$ cat config.mk
export PLATFORM = ihp-sg13g2
export DESIGN_NAME = mostra_sequencia
export DESIGN_NICKNAME = d
export VERILOG_FILES = /design/src/rtl/geogenius_pkg.sv /design/src/rtl/contador_temporizador.sv /design/src/rtl/mostra_sequencia.sv
export SDC_FILE = /design/constraint.sdc
export NUM_CORES = 1
export LEC_CHECK = 0
export BUFFER_PORTS_ARGS = -buffer_cell sg13g2_buf_2
export CORE_MARGIN = 20
export CORE_UTILIZATION = 55
export CTS_CLUSTER_DIAMETER = 200
export DETAILED_ROUTE_END_ITERATION = 6
export PLACE_DENSITY = 0.79
export SYNTH_ARGS = -nofsm -noshare
export SYNTH_HDL_FRONTEND = slang
export SYNTH_SLANG_ARGS = --single-unit
$ cat constraint.sdc
create_clock -name clock -period 2 [get_ports clock]
set_clock_uncertainty 0.15 [all_clocks]
set_input_delay 0 -clock clock [delete_from_list [all_inputs] [get_ports clock]]
set_output_delay 0 -clock clock [all_outputs]
set_load 0.01 [all_outputs]
$ cat src/rtl/geogenius_pkg.sv
// geogenius_pkg: shared state encoding, widths, default timing and one-hot check
// for the sequence display block.
package geogenius_pkg;
    localparam int LED_W = 8;
    localparam int END_W = 4;
    localparam int T_LIGADO_PADRAO = 500;
    localparam int T_DESLIGADO_PADRAO = 250;
    typedef enum logic [3:0] {
        OCIOSO    = 4'd0,
        BUSCA     = 4'd1,
        LIGADO    = 4'd2,
        DESLIGADO = 4'd3,
        FIM       = 4'd4
    } estado_t;
    function automatic logic um_quente(input logic [LED_W-1:0] d);
        return (d != '0) && ((d & (d - LED_W'(1))) == '0);
    endfunction
endpackage

$ cat src/rtl/contador_temporizador.sv
// contador_temporizador: loadable down-counter that parks at zero and flags it with fim.
module contador_temporizador #(
    parameter int W = 8
) (
    input  logic         clock,
    input  logic         reset,
    input  logic         carregar,
    input  logic [W-1:0] valor,
    output logic         fim
);
    logic [W-1:0] q;
    always_ff @(posedge clock or negedge reset)
        if (!reset) q <= '0;
        else if (carregar) q <= valor;
        else if (q != '0) q <= q - W'(1);
    assign fim = (q == '0);
endmodule

$ cat src/rtl/mostra_sequencia.sv
// mostra_sequencia: plays back entries 0..tamanho of the sequence memory on the LEDs,
// each entry as one fetch cycle, an on-phase and an off-phase.
module mostra_sequencia
    import geogenius_pkg::*;
#(
    parameter int T_LIGADO    = T_LIGADO_PADRAO,
    parameter int T_DESLIGADO = T_DESLIGADO_PADRAO
) (
    input  logic             clock,
    input  logic             reset,
    input  logic             iniciar,
    input  logic             abortar,
    input  logic             dificuldade,
    input  logic [END_W-1:0] tamanho,
    input  logic [LED_W-1:0] dado_memoria,
    output logic [END_W-1:0] endereco,
    output logic [LED_W-1:0] leds,
    output logic             ocupado,
    output logic             pronto,
    output logic             erro_dado,
    output logic [3:0]       db_estado
);
    localparam int TMAX = T_LIGADO > T_DESLIGADO ? T_LIGADO : T_DESLIGADO;
    localparam int CW = $clog2(TMAX) + 1;
    // Counter is loaded with duration-1 so the phase lasts exactly duration cycles.
    localparam logic [CW-1:0] TLN = CW'(T_LIGADO - 1);
    localparam logic [CW-1:0] TLR = CW'(T_LIGADO / 2 - 1);
    localparam logic [CW-1:0] TDN = CW'(T_DESLIGADO - 1);
    localparam logic [CW-1:0] TDR = CW'(T_DESLIGADO / 2 - 1);

    estado_t          estado;
    logic [END_W-1:0] tamanho_r;
    logic             rapido;
    logic             fim;
    logic             carregar;
    logic [CW-1:0]    valor;

    assign carregar = (estado == BUSCA) || (estado == LIGADO && fim);
    assign valor = (estado == BUSCA) ? (rapido ? TLR : TLN) : (rapido ? TDR : TDN);
    assign db_estado = estado;

    contador_temporizador #(.W(CW)) u_temporizador (
        .clock    (clock),
        .reset    (reset),
        .carregar (carregar),
        .valor    (valor),
        .fim      (fim)
    );

    always_ff @(posedge clock or negedge reset)
        if (!reset) begin
            estado    <= OCIOSO;
            endereco  <= '0;
            leds      <= '0;
            ocupado   <= 1'b0;
            pronto    <= 1'b0;
            erro_dado <= 1'b0;
            tamanho_r <= '0;
            rapido    <= 1'b0;
        end else if (abortar && estado != OCIOSO) begin
            estado  <= OCIOSO;
            leds    <= '0;
            ocupado <= 1'b0;
            pronto  <= 1'b0;
        end else
            case (estado)
                OCIOSO: begin
                    pronto <= 1'b0;
                    if (iniciar && !abortar) begin
                        estado    <= BUSCA;
                        endereco  <= '0;
                        tamanho_r <= tamanho;
                        rapido    <= dificuldade;
                        erro_dado <= 1'b0;
                        ocupado   <= 1'b1;
                    end
                end
                BUSCA: begin
                    estado <= LIGADO;
                    leds   <= um_quente(dado_memoria) ? dado_memoria : '0;
                    if (!um_quente(dado_memoria)) erro_dado <= 1'b1;
                end
                LIGADO:
                    if (fim) begin
                        estado <= DESLIGADO;
                        leds   <= '0;
                    end
                DESLIGADO:
                    if (fim) begin
                        if (endereco == tamanho_r) begin
                            estado <= FIM;
                            pronto <= 1'b1;
                        end else begin
                            estado   <= BUSCA;
                            endereco <= endereco + END_W'(1);
                        end
                    end
                FIM: begin
                    estado  <= OCIOSO;
                    pronto  <= 1'b0;
                    ocupado <= 1'b0;
                end
                default: estado <= OCIOSO;
            endcase
endmodule

==> metrics.txt, run 1 <==
outcome finished, final reports clean; Syn Std Cell Area 3130 µm²; maximum clock path buffer count 2; Residual DRC 0; share of cells above drive strength 1 18.8%; Hold EP leds[4]; I/O pin cnt 36; critical path data arrival time 1.49 ns; core area 5380 µm²; Post-Route WL 5940 µm; RePlAce Congestion 0.529; Final ANT Viol Nets 0; fin area 3870 µm²; CP Launch Type flop; port bufs 34; largest net degree at the start of global routing 9; Metal4 Wirelength 94 µm; gr usage total 6.50%; HP Class flop to flop; hold_buf cts 16; Layout area overhead 23.4%; Max Freq 646 MHz; syn_area_per_cell 16.7 µm²; Core Rows 19; routed len/inst 23.2 µm; Num CTS Buffers 9; fin crit share 77.4%; Resized cells post-CTS 0; max-slew violation count 0; crit path capture type flop; CTS Root Cell buf_4; pwr dens 457 nW/µm²; clock sinks 33; Die Y 115 µm; TritonCTS clock tree built; drt pass-1 iters 4; RSZ-0062 raised after global routing no; first-pass GRT wire length roughly 9700 µm; capturing point of the worst reg2reg path endereco[3]; Hold Path Cell Cnt 2; R2R Setup Slk 0.45 ns; number of H-tree levels 3; Mapped Cells 188; clock slew at reported path FFs roughly 0.04 ns; Tmin final 1.55 ns; Cell Count, Final, Fillers Out approximately 260; register area share after synthesis 51.6%; Data required, critical path between 1.5 and 2 ns; Max-Cap Viols 0; Layout Nets 268; initial core utilization 58.3%; Via density 5.88; later-pin clock latency in the skew report approximately 0.23 ns; leakage roughly 120 nW; slew at the pin with the worst max-slew slack 0.304 ns; global route overflow 0; Hold Fails Final Rpt 0; Mapped Nets 205; worst hold start leds[4]; antenna violations before repair 0; uppermost routed layer Metal4; Setup CP Type flop to flop; die area 13300 µm²; post-route setup TNS 0 ns; Yosys reg bits 33; Antenna Cells 0; Placed Area 3440 µm²; DRT iter0 DRCs about 110; FF-to-FF Start u_temporizador.q[0]; dpl cells 224; Distinct cells, synth 32; FF/Latch Area 1620 µm²; Metal3 Wirelength 2470 µm; Main synth FF type dfrbpq_1; CP Max Fanout 6; # setup viols final 0; Rel. slew slack 87.9%; Synthesis Warnings 1; routed length on Metal2 3380 µm; routed via count 1506; multi-input gate area in the final layout 1370 µm²; Tap Cells 0; R2R cell count 5; Filler Cell Count 224; max-fanout violation count 0; Total Power 1.77 mW; DP Wirelength between 4000 and 5000 µm; fin util roughly 72%; Die X 115 µm; number of global-route vias before repair 1557; Max VDD drop 4.80 mV; total setup buffers inserted after CTS 0
## cells in the final DEF, fill, tap and decap left out, types with 3 or more instances in the layout
cell            n
nor4_1          6
nor2b_1         6
nand3_1         6
dlygate4sd3_1  16
a21oi_1        13
buf_1          12
a221oi_1        3
buf_4           9
inv_1          15
xnor2_1         8
or3_1           5
mux2_1          5
nand2_1        26
o21ai_1        20
dfrbpq_1       33
buf_2          34
nor3_1          5
nand2b_1        3
nor2_1         12
## cell families (layout without fill, tap and decap cells)
group,Yosys count,count (layout),synth area share [%]
flops,33,33,51.6
mux,5,5,2.90
buf+inv,18,86,4.34
xor+xnor,9,9,4.17
other cells,1,1,0.232
compound gates,39,39,12.1
simple gates,83,83,24.7
## through the flow
step           hold slack [ns]  setup WS, ns
5_1_grt                  0.147         0.338
2_1_floorplan          -0.0544         0.625
3_3_place_gp           0.00890         0.559
3_5_place_dp            0.0130         0.481
4_1_cts                  0.137         0.453
6_report                 0.133         0.451
## routing by layer
metal | vias to the layer above | global-route usage, %
Metal1 | 806 | -
Metal2 | 675 | 17.5
Metal3 | 25 | 9.55
Metal4 | 0 | 0
Metal5 | - | 0
## worst max path at each step
| stage | depth (start not counted) | slack [ns] | endpoint | startpoint |
|---|---|---|---|---|
| after global placement | 6 | 0.56 | leds[0] | u_temporizador.q[0] |
| after global routing | 6 | 0.34 | leds[3] | u_temporizador.q[0] |
| final | 5 | 0.45 | endereco[3] | u_temporizador.q[0] |
| after CTS | 5 | 0.45 | endereco[2] | u_temporizador.q[0] |
| after floorplan | 6 | 0.62 | endereco[3] | u_temporizador.q[0] |
| after detailed placement | 5 | 0.48 | endereco[3] | u_temporizador.q[0] |
## cells in the mapped netlist, types with 2 or more instances
| cell | n | area share (%) |
|---|---|---|
| a21o_1 | 2 | 0.81 |
| a21oi_1 | 13 | 3.8 |
| a221oi_1 | 3 | 1.4 |
| and2_1 | 2 | 0.58 |
| buf_1 | 7 | 1.6 |
| buf_2 | 2 | 0.58 |
| dfrbpq_1 | 33 | 52 |
| inv_1 | 8 | 1.4 |
| mux2_1 | 5 | 2.9 |
| nand2_1 | 26 | 6.0 |
| nand2b_1 | 3 | 0.87 |
| nand3_1 | 6 | 1.7 |
| nand3b_1 | 2 | 0.81 |
| nand4_1 | 2 | 0.69 |
| nor2_1 | 12 | 2.8 |
| nor2b_1 | 6 | 1.7 |
| nor3_1 | 5 | 1.4 |
| nor4_1 | 6 | 2.1 |
| nor4_2 | 2 | 1.4 |
| o21ai_1 | 20 | 5.8 |
| or3_1 | 5 | 2.0 |
| xnor2_1 | 8 | 3.7 |
## critical path, stage by stage, from the launching register on
cell,delay [ns]
dfrbpq_1,0.24
nor4_2,0.23
and3_1,0.23
nand4_1,0.28
or3_1,0.21
a21oi_1,0.08
## power by group
group | internal (mW) | switching, mW
clock | 0.175 | 0.162
sequential | 1.05 | 0.0667
combinational | 0.158 | 0.162
total | 1.38 | 0.390
## state kept, by name, summed over array words and instances (netlist names), 3 cells and up
| register | cells |
|---|---|
| u_temporizador.q | 10 |
| endereco | 4 |
| leds | 8 |
| tamanho_r | 4 |
| db_estado | 3 |
## area by class of cell
type / instances / area share (%)
tie: 1 / 0.188
sequential: 33 / 41.8
multi-input combinational: 136 / 35.5
timing repair buffer: 62 / 17.0
clock buffer: 9 / 3.38
clock inverter: 7 / 0.985
inverter: 8 / 1.13
Note: power is estimated with default switching activity, not from simulation.
==> inputs of run 2 (changes only) <==
Settings changed: ABC_AREA set to 1, CORE_UTILIZATION 55 to 50, PLACE_DENSITY 0.79 to 0.75.
Clock period 2 ns to 1.4 ns, I/O delays scaled along.
==> metrics.txt, run 2 <==
most frequent cell after synthesis nand2_1; Main synth FF type dfrbpq_1; number of H-tree levels 3 (unchanged); first-pass GRT wire length 9650 µm (-0.37%); DP Wirelength 4510 µm (+0.20%); Layout Nets 305 (+14%); Mapped Cells 206 (+9.6%); TritonCTS clock tree built; register area share after synthesis 51.1% (-0.44 points); largest net degree at the start of global routing 9 (unchanged); Rel. slew slack 90.7% (+2.8 points); share of cells above drive strength 1 23.2% (+4.5 points); pwr dens 779 nW/µm² (+70%); Mapped Nets 223 (+8.8%); post-route setup TNS -0.00888 ns (-0.00888 ns); Hold EP erro_dado; Hold Path Cell Cnt 5 (+3); max-fanout violation count 0 (unchanged); Die X 120 µm (+3.5%); Tmin final 1.41 ns (-0.140 ns); drt pass-1 iters 5 (+1); Top Registers u_temporizador.q: 10 flops, leds: 8 flops; CP Cell Sequence nor2_2, nand4_1, nor4_2, nand3_1, buf_4, buf_2, inv_2, nand2_2, inv_4, a21oi_1; Post-Route WL 6210 µm (+4.5%); synth top area cells dfrbpq_1 51%, nand2_1 9.0%, o21ai_1 5.7%; crit path capture type flop; critical path data arrival time 1.36 ns (-0.13 ns); setup ws final -0.00888 ns (-0.460 ns); slowest CP cell dfrbpq_2; Hold Fails Final Rpt 0 (unchanged); antenna violations before repair 0 (unchanged); Tap Cells 0 (unchanged); slew at the pin with the worst max-slew slack 0.233 ns (-0.0710 ns); FF-to-FF Start u_temporizador.q[1]; Final ANT Viol Nets 0 (unchanged); Placed Area 3570 µm² (+3.9%); R2R cell count 10 (+5); Max Freq 710 MHz (+9.9%); Via density 5.47 (-7.0%); capturing point of the worst reg2reg path u_temporizador.q[5]; core area 5990 µm² (+11%); maximum clock path buffer count 2 (unchanged); Distinct cells, synth 25 (-22%); clock slew at reported path FFs 0.04 ns (about the same); CP Launch Type flop; Antenna Cells 0 (unchanged); Max VDD drop 13.7 mV (+190%); later-pin clock latency in the skew report 0.22 ns (about the same); Setup CP Type flop to flop; fin util 68.7% (-3.2 points); commonest non-fill, non-tap cell in the layout buf_2; Die Y 120 µm (+3.5%); Synthesis Warnings 1 (unchanged); Most flops, register u_temporizador.q; syn_area_per_cell 15.3 µm² (-7.9%); RSZ-0062 raised after global routing yes; Data required, critical path 1.35 ns (-0.59 ns); Num CTS Buffers 9 (unchanged); port bufs 34 (unchanged); max FFs per register 10 (unchanged); CTS Root Cell buf_4; routed via count 1603 (+6.4%); Synth top area share 51.1% (-0.44 points); leading area contributor after synthesis dfrbpq_1; routed len/inst 21.2 µm (-8.7%); die area 14300 µm² (+7.1%); RePlAce Congestion 0.512 (-3.2%); DRT iter0 DRCs 73 (-35%); gr usage total 6.22% (-0.28 points); R2R Setup Slk -0.009 ns (-0.46 ns); Syn Std Cell Area 3160 µm² (+0.87%); CP max stage delay 0.19 ns (-0.09 ns); leakage 141 nW (+14%); fin crit share 101% (+23 points); Max-Cap Viols 0 (unchanged); # setup viols final 1 (+1); Core Rows 20 (+1); I/O pin cnt 36 (unchanged); CP Max Fanout 6 (unchanged); max-slew violation count 0 (unchanged); Layout area overhead 30.2%; worst hold start dado_memoria[0]; number of global-route vias before repair 1617 (+3.9%); initial core utilization 52.8% (-5.5 points); Yosys reg bits 33 (unchanged); HP Class primary input to flop; most frequent cells in the layout 38 x buf_2, 35 x nand2_1, 31 x dfrbpq_1, 26 x inv_1, 20 x o21ai_1; Residual DRC 0 (unchanged); pre-CTS setup slack -0.00267 ns (-0.484 ns); global route overflow 0 (unchanged); Critical Path Start u_temporizador.q[1]; outcome finished with violations; clock sinks 33 (unchanged); Post-synth top cells 39 x nand2_1, 33 x dfrbpq_1, 23 x inv_1; Hold WS 0.0310 ns (-0.103 ns); fin area 4120 µm² (+6.4%); failing checks setup timing
-- run 2: timing repair --
| item | in CTS | in global routing |
|---|---|---|
| hold buffers | 16 | 0 |
| endpoints found under the hold margin | 29 | 0 |
| setup endpoints to repair | 4 | 25 |
| setup buffers | 0 | 6 |
| pin swaps | 1 | 7 |
| resized for setup | 1 | 17 |
-- run 2: how the worst max path moves through the flow --
stage	endpoint	cells past startpoint
6_report	u_temporizador.q[5]	10
5_1_grt	u_temporizador.q[5]	10
4_1_cts	leds[1]	8
3_5_place_dp	leds[1]	10
3_3_place_gp	u_temporizador.q[7]	8
2_1_floorplan	leds[0]	8
-- run 2: where the power goes --
part,switching (mW),internal (mW)
logic,0.536,0.448
clock network,0.236,0.250
registers,0.117,1.62
total,0.889,2.31
-- run 2: worst max-delay path: cells and delay by family, from the launching register on --
family | cells | cell delay, ns
compound gates | 1 | 0.04
buf+inv | 4 | 0.30
flops | 1 | 0.19
simple gates | 5 | 0.59
-- run 2: layout make-up --
cell class / instances / area, µm²
multi-input cells: 146 / 1410
fillers: 308 / 1870
inverters: 23 / 136
repair buffers: 74 / 773
clock inverters: 7 / 38.1
tie cells: 1 / 7.26
flip-flops and latches: 33 / 1620
clock buffers: 9 / 131
-- run 2: cell families (layout without fill, tap and decap cells) --
group	Yosys count	after routing	share of synthesized area (%)
AOI/OAI and AO/OA	40	40	11.6
xor gates and xnor gates	14	14	6.43
buffers and inverters	26	113	5.17
DFF	33	33	51.1
muxes	4	4	2.30
other	1	1	0.230
and+or+nand+nor	88	88	23.1
-- run 2: layer usage --
metal / wire, µm / part of all wire (%) / up-vias / track usage (%)
Metal5: 0 / 0 / - / 0
Metal4: 119 / 1.9 / 0 / 0
Metal3: 2550 / 41 / 23 / 9.24
Metal2: 3540 / 57 / 719 / 16.6
Metal1: - / - / 861 / -
-- run 2: through the flow --
step | total power, mW | instances
after floorplan | 2.35 | 206
after global placement | 2.58 | 255
after detailed placement | 2.60 | 255
after CTS | 3.13 | 287
after global routing | 3.39 | 293
final | 3.20 | 293
==> inputs of run 3 (changes only) <==
Settings changed: SETUP_SLACK_MARGIN set to 0.3, SKIP_CTS_REPAIR_TIMING set to 1.
==> metrics.txt, run 3 (same netlist as run 2, synthesis figures left out) <==
CP Cell Sequence nor2_2, nand4_1, nor4_2, nand3_1, buf_2, nand2_2, nand2_2, o21ai_1; Worst Path Buf+Inv 1 (-3); pre-CTS setup slack -0.0180 ns (-0.0154 ns); Max Freq 714 MHz (+0.61%); Hold WS 0.0263 ns (-0.00471 ns); fin crit share 100% (-0.61 points); Filler Cell Count 286 (-7.1%); initial core utilization 52.8% (unchanged); Via density 5.41 (-1.1%); Most flops, register u_temporizador.q; setup ws final -0.000402 ns (+0.00848 ns); port bufs 34 (unchanged); failing checks setup timing; Hold Path Cell Cnt 5 (unchanged); Die X 120 µm (unchanged); first-pass GRT wire length 8860 µm (-8.2%); delay-heaviest family, CP simple AND/OR/NAND/NOR gates; multi-input gate area in the final layout 1430 µm² (+1.5%); HP Class primary input to flop; Tmin final 1.40 ns (-0.00848 ns); CP Launch Type flop; Rel. slew slack 91.0% (+0.32 points); # setup viols final 1 (unchanged); drt pass-1 iters 4 (-1); Tap Cells 0 (unchanged); Post-Route WL 6330 µm (+1.9%); clock sinks 33 (unchanged); pwr dens 783 nW/µm² (+0.50%); slew at the pin with the worst max-slew slack 0.225 ns (-0.00809 ns); Max VDD drop 8.25 mV (-40%); DP Wirelength 4390 µm (-2.6%); core area 5990 µm² (unchanged); Cell Count, Final, Fillers Out 308 (+5.1%); Num CTS Buffers 9 (unchanged); RePlAce Congestion 0.508 (-0.78%); GR Layer Usage Metal3 8.91% (-0.33 points); gr usage total 5.67% (-0.55 points); routed via count 1666 (+3.9%); outcome finished with violations; Core Rows 20 (unchanged); R2R cell count 8 (-2); DRT iter0 DRCs 87 (+19%); slowest CP cell dfrbpq_2; CTS Root Cell buf_4; number of global-route vias before repair 1522 (-5.9%); critical path data arrival time 1.34 ns (-0.02 ns); Antenna Cells 0 (unchanged); Total Power 3.38 mW (+5.5%); die area 14300 µm² (unchanged); global route overflow 0 (unchanged); Max-Cap Viols 0 (unchanged); I/O pin cnt 36 (unchanged); crit path capture type flop; largest net degree at the start of global routing 9 (unchanged); Residual DRC 0 (unchanged); fin util 72.1% (+3.4 points); Top Registers u_temporizador.q: 10 flops, leds: 8 flops; FF/Latch Area 1620 µm² (+0.22%); Layout area overhead 36.6%; CP Max Fanout 8 (+2); Metal4 Use GR 0% (unchanged); Layout Nets 320 (+4.9%); most frequent CP cell nand2_2; Data required, critical path 1.34 ns (about the same); max FFs per register 10 (unchanged); clock slew at reported path FFs 0.04 ns (about the same); max-fanout violation count 0 (unchanged); Hold Fails Final Rpt 0 (unchanged); TritonCTS clock tree built; maximum clock path buffer count 2 (unchanged); Metal2 Resource Use GR 14.5% (-2.1 points); number of H-tree levels 3 (unchanged); leakage 132 nW (-6.5%); RSZ-0062 raised after global routing yes; share of cells above drive strength 1 25.0% (+1.8 points); routed len/inst 20.5 µm (-3.0%); later-pin clock latency in the skew report 0.22 ns (about the same); Setup CP Type flop to flop; total stage count of the critical path 8 (-2); Final ANT Viol Nets 0 (unchanged); max-slew violation count 0 (unchanged); CP max stage delay 0.19 ns (about the same); commonest non-fill, non-tap cell in the layout buf_2; dpl cells 260 (+2.0%); most frequent cells in the layout 38 x buf_2, 35 x nand2_1, 29 x dfrbpq_1, 28 x buf_1, 27 x inv_1; antenna violations before repair 0 (unchanged); GRT Max-Usage Layer Metal2; Die Y 120 µm (unchanged)
## run 3: cell types whose count changed in the layout (fill, tap and decap cells not counted), sizes merged
cell / change
dlygate4sd3: +1
buf: +14
## run 3: report_power, final
group          switching, mW  internal (mW)
Combinational          0.593          0.590
Sequential            0.0984           1.62
Clock                  0.229          0.250
## run 3: per-layer routing
layer / up-vias / routed length, µm
Metal5: - / 0
Metal4: 0 / 218
Metal3: 39 / 2550
Metal2: 732 / 3560
Metal1: 895 / -
## run 3: worst reg2reg max path, stage delays in order (launching register included)
cell and delay (ns):
dfrbpq_2 0.19, nor2_2 0.06, nand4_1 0.15, nor4_2 0.15
nand3_1 0.18, buf_2 0.12, nand2_2 0.04, nand2_2 0.12
o21ai_1 0.10
## run 3: area by class of cell
cell class	count	area share, %
Clock buffer	9	3.03
Clock inverter	7	0.882
Inverter	23	3.19
Multi-Input combinational cell	146	33.2
Sequential cell	33	37.6
Tie cell	1	0.168
Timing Repair Buffer	89	22.0
## run 3: stage by stage
stage               instance area, µm²    TNS, ns
finish                            4320  -0.000402
global route                      4320      -1.94
CTS                               3790          0
detailed placement                3620    -0.0490
global placement                  3620          0
floorplan                         3170      -1.02
## run 3: path summary, 6_finish.rpt
kind,slack [ns],to,from
setup / recovery,-0.0004,endereco[3],u_temporizador.q[0]
max in group asynchronous,0.50,leds[7],reset
setup reg to reg,-0.0004,endereco[3],u_temporizador.q[0]
hold / removal,0.03,erro_dado,dado_memoria[4]
min in group asynchronous,0.23,u_temporizador.q[0],reset
hold reg to reg,0.14,u_temporizador.q[9],u_temporizador.q[9]
